[src/rtl/exec_seq.sv]
// exec_seq: multi-cycle RV32 execute sequencer.
// Reads operands, drives one execution unit, writes back, then returns a response.
module exec_seq (
  input  logic        i_clk,
  input  logic        i_rst_n,
  input  logic        i_req_valid,
  output logic        o_req_ready,
  input  logic [4:0]  i_req_rd,
  input  logic [4:0]  i_req_rs1,
  input  logic [4:0]  i_req_rs2,
  input  logic [31:0] i_req_imm,
  input  logic        i_req_use_imm,
  input  logic [1:0]  i_req_unit,
  input  logic [3:0]  i_req_fn,
  input  logic        i_req_mod,
  output logic [4:0]  o_rf_rs1_addr,
  output logic [4:0]  o_rf_rs2_addr,
  output logic [4:0]  o_rf_rd_addr,
  output logic        o_rf_rd_wen,
  output logic [31:0] o_rf_rd_wdata,
  input  logic [31:0] i_rf_rs1_rdata,
  input  logic [31:0] i_rf_rs2_rdata,
  output logic [31:0] o_ex_op1,
  output logic [31:0] o_ex_op2,
  output logic [3:0]  o_alu_op,
  output logic        o_alu_sub,
  input  logic [31:0] i_alu_result,
  output logic [1:0]  o_sh_dir,
  output logic        o_sh_arith,
  input  logic [31:0] i_sh_result,
  input  logic [5:0]  i_cmp_flags,
  output logic        o_rsp_valid,
  input  logic        i_rsp_ready,
  output logic [31:0] o_rsp_result,
  output logic        o_rsp_taken,
  output logic        o_rsp_err
);
  typedef enum logic [2:0] {IDLE, READ, EXEC, WB, RSP} state_t;
  state_t state, state_nxt;
  logic [4:0]  rd, rs1, rs2;
  logic [31:0] imm, op1, op2, result;
  logic [1:0]  unit;
  logic [3:0]  fn;
  logic [7:0]  flags;
  logic        use_imm, mod, err, taken, illegal, flag, exec, live, wb, rsp;

  always_comb begin
    illegal = 1'b1;
    case (i_req_unit)
      2'd0: illegal = !$onehot(i_req_fn) || (i_req_mod && i_req_fn != 4'b0001);
      2'd1: illegal = !$onehot(i_req_fn[1:0]) || i_req_fn[3:2] != 2'b00 || (i_req_mod && i_req_fn[0]);
      2'd2: illegal = i_req_fn > 4'd5 || i_req_mod;
      default: illegal = 1'b1;
    endcase
  end

  always_comb begin
    state_nxt = state;
    case (state)
      IDLE: state_nxt = i_req_valid ? READ : IDLE;
      READ: state_nxt = EXEC;
      EXEC: state_nxt = WB;
      WB:   state_nxt = RSP;
      RSP:  state_nxt = i_rsp_ready ? IDLE : RSP;
      default: state_nxt = IDLE;
    endcase
  end

  always_ff @(posedge i_clk or negedge i_rst_n)
    if (!i_rst_n) state <= IDLE;
    else state <= state_nxt;

  // Unused flag slots pad the select so fn[2:0] can index directly
  assign flags = {2'b00, i_cmp_flags};
  assign flag  = flags[fn[2:0]];

  always_ff @(posedge i_clk or negedge i_rst_n) begin
    if (!i_rst_n) begin
      {rd, rs1, rs2, imm, use_imm, unit, fn, mod, err} <= '0;
      {op1, op2, result, taken} <= '0;
    end else begin
      if (state == IDLE && i_req_valid) begin
        rd      <= i_req_rd;
        rs1     <= i_req_rs1;
        rs2     <= i_req_rs2;
        imm     <= i_req_imm;
        use_imm <= i_req_use_imm;
        unit    <= i_req_unit;
        fn      <= i_req_fn;
        mod     <= i_req_mod;
        err     <= illegal;
      end
      if (state == READ) begin
        op1 <= i_rf_rs1_rdata;
        op2 <= use_imm ? imm : i_rf_rs2_rdata;
      end
      if (state == EXEC) begin
        result <= err ? 32'd0 : unit == 2'd0 ? i_alu_result : unit == 2'd1 ? i_sh_result : {31'd0, flag};
        taken  <= !err && unit == 2'd2 && flag;
      end
    end
  end

  assign exec = state == EXEC;
  assign live = exec && !err;
  assign wb   = state == WB;
  assign rsp  = state == RSP;

  assign o_req_ready   = i_rst_n && state == IDLE;
  assign o_rf_rs1_addr = state == READ ? rs1 : 5'd0;
  assign o_rf_rs2_addr = state == READ ? rs2 : 5'd0;
  assign o_ex_op1      = exec ? op1 : 32'd0;
  assign o_ex_op2      = exec ? op2 : 32'd0;
  assign o_alu_op      = live && unit == 2'd0 ? fn : 4'd0;
  assign o_alu_sub     = live && unit == 2'd0 && mod;
  assign o_sh_dir      = live && unit == 2'd1 ? fn[1:0] : 2'd0;
  assign o_sh_arith    = live && unit == 2'd1 && mod;
  assign o_rf_rd_addr  = wb ? rd : 5'd0;
  assign o_rf_rd_wdata = wb ? result : 32'd0;
  assign o_rf_rd_wen   = wb && !err && rd != 5'd0;
  assign o_rsp_valid   = rsp;
  assign o_rsp_result  = rsp ? result : 32'd0;
  assign o_rsp_taken   = rsp && taken;
  assign o_rsp_err     = rsp && err;
endmodule

[config.mk]
export PLATFORM = asap7
export DESIGN_NAME = exec_seq
export DESIGN_NICKNAME = d
export VERILOG_FILES = /design/src/rtl/exec_seq.sv
export SDC_FILE = /design/constraint.sdc
export NUM_CORES = 1
export LEC_CHECK = 0
export BUFFER_PORTS_ARGS = -buffer_cell BUFx2_ASAP7_75t_R
export CAP_MARGIN = 25
export CELL_PAD_IN_SITES_DETAIL_PLACEMENT = 1
export CELL_PAD_IN_SITES_GLOBAL_PLACEMENT = 2
export CORE_ASPECT_RATIO = 1.25
export CORE_UTILIZATION = 25
export CORNER = TC
export CTS_CLUSTER_SIZE = 24
export DETAILED_ROUTE_END_ITERATION = 10
export PLACE_DENSITY_LB_ADDON = 0.12
export SLEW_MARGIN = 25
export SYNTH_ARGS = -nofsm -noshare
export SYNTH_HDL_FRONTEND = slang
export SYNTH_SLANG_ARGS = --single-unit
[constraint.sdc]
# times in ps, capacitances in fF
create_clock -name i_clk -period 300 [get_ports i_clk]
set_input_delay 75 -clock i_clk [delete_from_list [all_inputs] [get_ports i_clk]]
set_output_delay 75 -clock i_clk [all_outputs]
set_load 3 [all_outputs]
==> run metrics, run 1 <==
clock sink total=around 160; HP Class=in -> reg; worst setup margin=-71.3 ps; Crit. End Element=output pin; gate count of the mapped netlist=762; sequential fraction of the synthesis area=0.512; Pre-Repair DR Iteration Count=4; combinational family with the most area after synthesis=simple AND/OR/NAND/NOR gates; max-cap violation count=0; total grt overflow=0; RePlAce Congestion=0.553; CP startpoint=state[0]; Area contributors post-synth=DFFASRHQNx1 (51%), NOR2x1 (18%), AO21x1 (7.0%); post-synthesis compound-gate area fraction=0.194; Power Dens Cells=22,300 nW/um2; filler instances=2,717; fin crit share=1.24; max_slew headroom=0.437; number of buffers added on ports=348; Setup Skew=about 5.5 ps; DR DRC count=0; Crit Path Max Fanout=3; status=finished, violations left; Seq cells post-synth=156; clk slew on worst S/H paths=~12 ps; min Tclk post-route=about 370 ps; Max VDD drop=around 6 mV; share of layout cells above drive strength 1=0.445; crit path kind=reg -> out; worst slack at placement=~4.9 ps; post-cts hold buffer count=0; cells along the critical path=INVx2 -> OR3x2 -> BUFx3 -> OR3x2 -> NOR2x1 -> BUFx3; clock buffer depth=2; hold path depth=2; failing checks=setup timing; synth cell count leaders=NOR2x1 (234), DFFASRHQNx1 (156), AO21x1 (92), INVx1 (40), NAND2x1 (36); fraction of the mapped netlist area in adder cells=0; Post-Route WL=3.70 mm; max incr delay on CP=between 60 and 70 ps; delay-heaviest family, CP=simple AND/OR/NAND/NOR gates; Slew @ Worst Pin=180 ps; R2R Path Start=state[2]; DR iter-0 viols=approximately 190; via count=roughly 9.1k; RSZ-0062 raised after global routing=true; area of the mapped netlist=116 um2; Die Area=between 500 and 600 um2; DIE WIDTH=roughly 21 um; Slew Viols, Final=0; Reg2Reg Depth=7; Cell variety after synth=30; Worst EP required=~230 ps; Async SR Flop Fraction=1.00; Syn. warnings=1; Routed Antenna Nets=0; setup violators final=155; Mapped Avg Cell Area=about 0.15 um2; reg-to-reg endpoint=imm[11]; IO Count=between 300 and 400; total clock buffers created by CTS=17; critical path's slowest cell=DFFASRHQNx1; largest net degree at the start of global routing=66; Via density=around 6.2; num rows=between 80 and 90; leading area contributor after synthesis=DFFASRHQNx1; worst hold start=i_rsp_ready; Synth top area share=0.512; worst skew pair latency=about 80 ps; first-pass GRT wire length=approximately 5.5 mm; htree depth=4; core area=about 460 um2; post-route insts no fill=about 1.5k; WP data arrival=roughly 300 ps; FF-to-FF setup slack=8 ps; root buffer cell=BUFx8; Max Fclk=roughly 2.7 GHz; GRT Overall Usage=0.0813; WHS Endpoint=state[2]; die height=26.0 um; Most used DFF post-synth=DFFASRHQNx1; xor-xnor portion of the synthesized cell area=0; NumNets Final=between 1k and 1.5k; initial core utilization=0.254; Buf+Inv Stages, Crit Path=3; simple-gate portion of the synthesized area=0.229; Avg WL per Cell=between 2 and 3 um; CTS tree=built; top-count cell post-synth=NOR2x1; Hold Vio Cnt, Final=0; placed insts=around 1.4k; ANT cells=0; Syn-to-layout area delta=47.7%; number of global-route vias before repair=8,913; leakage power=144 nW; dpl hpwl=about 2.8 mm; startpoint types=register
## power breakdown
part,leakage [nW],switching (mW),internal [mW]
registers,26.2,0.286,0.993
logic,108,0.914,0.886
clock network,10.5,0.265,0.460
total,144,1.47,2.34
## sequential cells by signal, indices dropped and copies added (netlist names)
register  flops
err           1
fn            4
state         3
unit          2
mod           1
use_imm       1
op1          32
rs2           5
rd            5
rs1           5
imm          32
taken         1
op2          32
result       32
## cells in the final DEF, fill, tap and decap left out, types with 3 or more instances in the layout
| cell type | Yosys | final |
|---|---|---|
| BUFx8 | 0 | 5 |
| INVx2 | 3 | 3 |
| BUFx12f | 0 | 11 |
| AND2x2 | 13 | 10 |
| INVx4 | 0 | 3 |
| NAND2x1 | 36 | 36 |
| AOI21x1 | 33 | 33 |
| BUFx2 | 27 | 243 |
| BUFx6f | 6 | 69 |
| OR3x2 | 0 | 4 |
| OR3x1 | 7 | 3 |
| DFFASRHQNx1 | 156 | 156 |
| OA211x2 | 33 | 33 |
| AND4x1 | 3 | 3 |
| BUFx10 | 0 | 4 |
| NOR2x2 | 0 | 45 |
| NOR2x1 | 234 | 189 |
| BUFx3 | 25 | 86 |
| AO222x2 | 32 | 32 |
| AND2x4 | 0 | 3 |
| INVx1 | 40 | 40 |
| BUFx16f | 0 | 16 |
| TIEHIx1 | 1 | 156 |
| AO21x1 | 92 | 92 |
## layer usage
layer  GRT usage  up-vias  wire length, um
M6             0        0                0
M3         0.143      516             1590
M4        0.0447      176              387
M5        0.0419        2              283
M2         0.175     4979             1440
M7             0        -                0
M1             -     3439                -
## final cells by class
cell class,instances,area (um2),area share
clock buffer,25,6.56,0.0384
inverter,44,2.01,0.0118
sequential,156,59.1,0.346
tie,156,6.82,0.0400
multi-input combinational,499,51.9,0.304
timing repair buffer,412,38.8,0.227
clock inverter,4,0.350,0.00205
tap,176,5.13,0.0301
## how the worst max path moves through the flow
stage	endpoint	cells past startpoint
floorplan	o_alu_op[0]	5
global placement	o_alu_op[3]	6
detailed placement	o_alu_op[3]	6
CTS	o_ex_op2[2]	6
global route	o_alu_op[1]	6
finish	o_alu_op[1]	6
## metrics by stage
stage	power (mW)	instance area (um2)	TNS, ps	hold WS (ps)	utilization
after floorplan	2.42	122	0	53.8	-
after global placement	2.76	152	0	59.9	0.333
after detailed placement	2.77	152	0	60.6	0.333
after CTS	3.72	165	-10784	3.10	0.363
after global routing	3.96	171	-12238	2.74	0.375
final	3.80	171	-9916	8.72	0.375
## worst register-to-register path, stage delays in order, from the launching register on
cell and delay [ps]:
DFFASRHQNx1 62, BUFx3 27, BUFx6f 18, BUFx6f 15
AND4x1 47, BUFx3 55, NOR2x1 34, AO21x1 26
## kinds of logic after synthesis
logic type,count (synthesis)
simple gates,301
flops,156
buf+inv,106
other cells,1
compound gates,198
## what timing repair did
| action | 4_1_cts | 5_1_grt |
|---|---|---|
| pin swaps | 6 | 2 |
| gates resized for setup | 144 | 126 |
| cloned | 5 | 3 |
| setup buffers | 15 | 4 |
| setup endpoints to repair | 156 | 172 |
No activity file was read; power rests on OpenSTA's default activity.
==> run 2, diff against run 1 <==
--- a/config.mk
+++ b/config.mk
@@ -12,6 +12,7 @@
 export CORE_ASPECT_RATIO = 1.25
 export CORE_UTILIZATION = 25
 export CORNER = TC
+export CTS_BUF_LIST = BUFx4_ASAP7_75t_R
 export CTS_CLUSTER_SIZE = 24
 export DETAILED_ROUTE_END_ITERATION = 10
 export PLACE_DENSITY_LB_ADDON = 0.12
==> run 2 against run 1 <==
Net effect:
- the flow still finishes with violations (setup timing)
- first-iteration DRC count is 6.3% lower
- power is 10% lower
- via count hardly changed
- sequential cell count unchanged
- clock skew rose by 0.22 ps
- critical path depth is the same
- clock power is 53% lower
- largest power group unchanged
- final area fell by 2.5%
- combinational power hardly changed
- final cell count is essentially flat
- sequential power is essentially flat
- hold slack gained 3.6 ps
==> run metrics, run 2 (synthesized netlist as in run 1, its figures left out) <==
post-route insts no fill=1,473 (+0.068%); IO Count=349 (unchanged); M3 GRT Util=0.144 (+0.000323); dpl hpwl=2.79 mm (unchanged); combined area of the multi-input logic cells=51.9 um2 (unchanged); Syn-to-layout area delta=44.0%; Avg WL per Cell=2.51 um (-0.15%); status=finished, violations left; WP data arrival=301 ps (+4 ps); leakage power=137 nW (-5.2%); initial core utilization=0.254 (unchanged); delay-heaviest family, CP=simple AND/OR/NAND/NOR gates; busiest grt layer=M2; Seq pwr share=0.372 (+0.036); share of layout cells above drive strength 1=0.446 (about the same); Net Sw Frac=0.416 (+0.0303); worst setup margin=-75.6 ps (-4.32 ps); commonest non-fill, non-tap cell in the layout=BUFx2; via count=9,119 (+0.077%); Slew Viols, Final=0 (unchanged); Routed Antenna Nets=0 (unchanged); Worst EP required=225 ps (about the same); DIE WIDTH=21.2 um (unchanged); Area after DPL=152 um2 (unchanged); root buffer cell=BUFx4; largest net degree at the start of global routing=66 (unchanged); CTS tree=built; worst skew pair latency=79 ps (about the same); DR iter-0 viols=180 (-6.3%); total clock buffers created by CTS=17 (unchanged); GRT Overall Usage=0.0813 (about the same); RePlAce Congestion=0.553 (unchanged); Reg area=59.1 um2 (unchanged); Setup Skew=5.74 ps (+0.216 ps); Die Area=553 um2 (unchanged); Slew @ Worst Pin=181 ps (+1.41 ps); total grt overflow=0 (unchanged); DR DRC count=0 (unchanged); cells along the critical path=INVx2 -> OR3x2 -> BUFx3 -> OR3x2 -> NOR2x1 -> BUFx3; clock sink total=156 (unchanged); combinational share of power=0.527 (+0.054); filler instances=2,719 (+0.074%); Post-Route WL=3.70 mm (about the same); Crit Path Max Fanout=3 (unchanged); first-pass GRT wire length=5.47 mm (-0.11%); ANT cells=0 (unchanged); core area=455 um2 (unchanged); Via density=6.19 (about the same); Max Fclk=2.66 GHz (-1.1%); M4 Resource Use GR=0.0447 (unchanged); most frequent cells in the layout=BUFx2 (242), NOR2x1 (189), DFFASRHQNx1 (156), TIEHIx1 (156), AO21x1 (92); failing checks=setup timing; max incr delay on CP=66 ps (+4 ps); Finished Cell Area=166 um2 (-2.5%); setup violators final=156 (+0.65%); clock buffer depth=2 (unchanged); clk slew on worst S/H paths=26 ps (+14 ps); placed insts=1,417 (unchanged); number of buffers added on ports=348 (unchanged); Max VDD drop=5.20 mV (-12%); Crit. End Element=output pin; htree depth=4 (unchanged); Buf+Inv Stages, Crit Path=3 (unchanged); min Tclk post-route=376 ps (+4.32 ps); max-cap violation count=0 (unchanged); Pint=2.00 mW (-15%); NumNets Final=1,480 (+0.068%); P_sw=1.42 mW (-3.2%); critical path's slowest cell=DFFASRHQNx1; Core Util, Final=0.365 (-0.00922); Power Dens Cells=20,500 nW/um2 (-8.0%); num rows=88 (unchanged); GR Util M2=0.174 (-0.000586); RSZ-0062 raised after global routing=true; crit path kind=reg -> out; startpoint types=register; Hold Vio Cnt, Final=0 (unchanged); die height=26.0 um (unchanged); fin crit share=1.25 (+0.0144); max_slew headroom=0.433 (-0.00440); Setup TNS=-10,635 ps (-718 ps); HP Class=in -> reg; Pre-Repair DR Iteration Count=4 (unchanged); number of global-route vias before repair=8,921 (+0.090%); clock share of power=0.100 (-0.091)
[run 2: power groups by stage]
stage	Clock [mW]	Sequential, mW	Combinational, mW
2_1_floorplan	0	1.23	1.19
3_3_place_gp	0	1.27	1.49
5_1_grt	0.377	1.30	1.90
6_report	0.342	1.27	1.80
3_5_place_dp	0	1.27	1.50
4_1_cts	0.359	1.26	1.71
[run 2: final timing paths]
check / end / from / depth (start not counted) / slack [ps]
min in group asynchronous: op2[10] / i_rst_n / 2 / 37
hold / removal: imm[8] / i_req_imm[8] / 2 / 12
setup / recovery: o_alu_op[1] / state[0] / 6 / -76
max in group asynchronous: result[30] / i_rst_n / 2 / 200
hold reg to reg: op2[4] / op2[4] / 1 / 59
setup reg to reg: imm[11] / state[2] / 7 / 6
[run 2: metal layers]
metal	wire, um	part of all wire
M7	0	0
M6	0	0
M5	280	0.076
M4	391	0.11
M3	1590	0.43
M2	1440	0.39
[run 2: per-stage QoR]
stage               power, mW  hold slack (ps)  setup WS (ps)
CTS                      3.33             4.78          -84.4
global route             3.57            0.365          -97.2
detailed placement       2.77             60.6           4.85
global placement         2.76             59.9           4.68
finish                   3.42             12.3          -75.6
floorplan                2.42             53.8           1.20
[run 2: area by class of cell]
type	count	area share
tie cells	156	0.0410
multi-input cells	499	0.312
clock inverters	10	0.00420
clock buffers	19	0.0116
flip-flops and latches	156	0.355
inverters	44	0.0121
well taps	176	0.0308
repair buffers	413	0.233
[run 2: timing repair]
action / in CTS / in global routing
cloned: 5 / 3
hold buffers: 1 / 0
resized for setup: 144 / 126
setup endpoints to repair: 156 / 182
hold endpoints to repair: 1 / 0
setup buffers: 15 / 4
pin swaps: 6 / 2
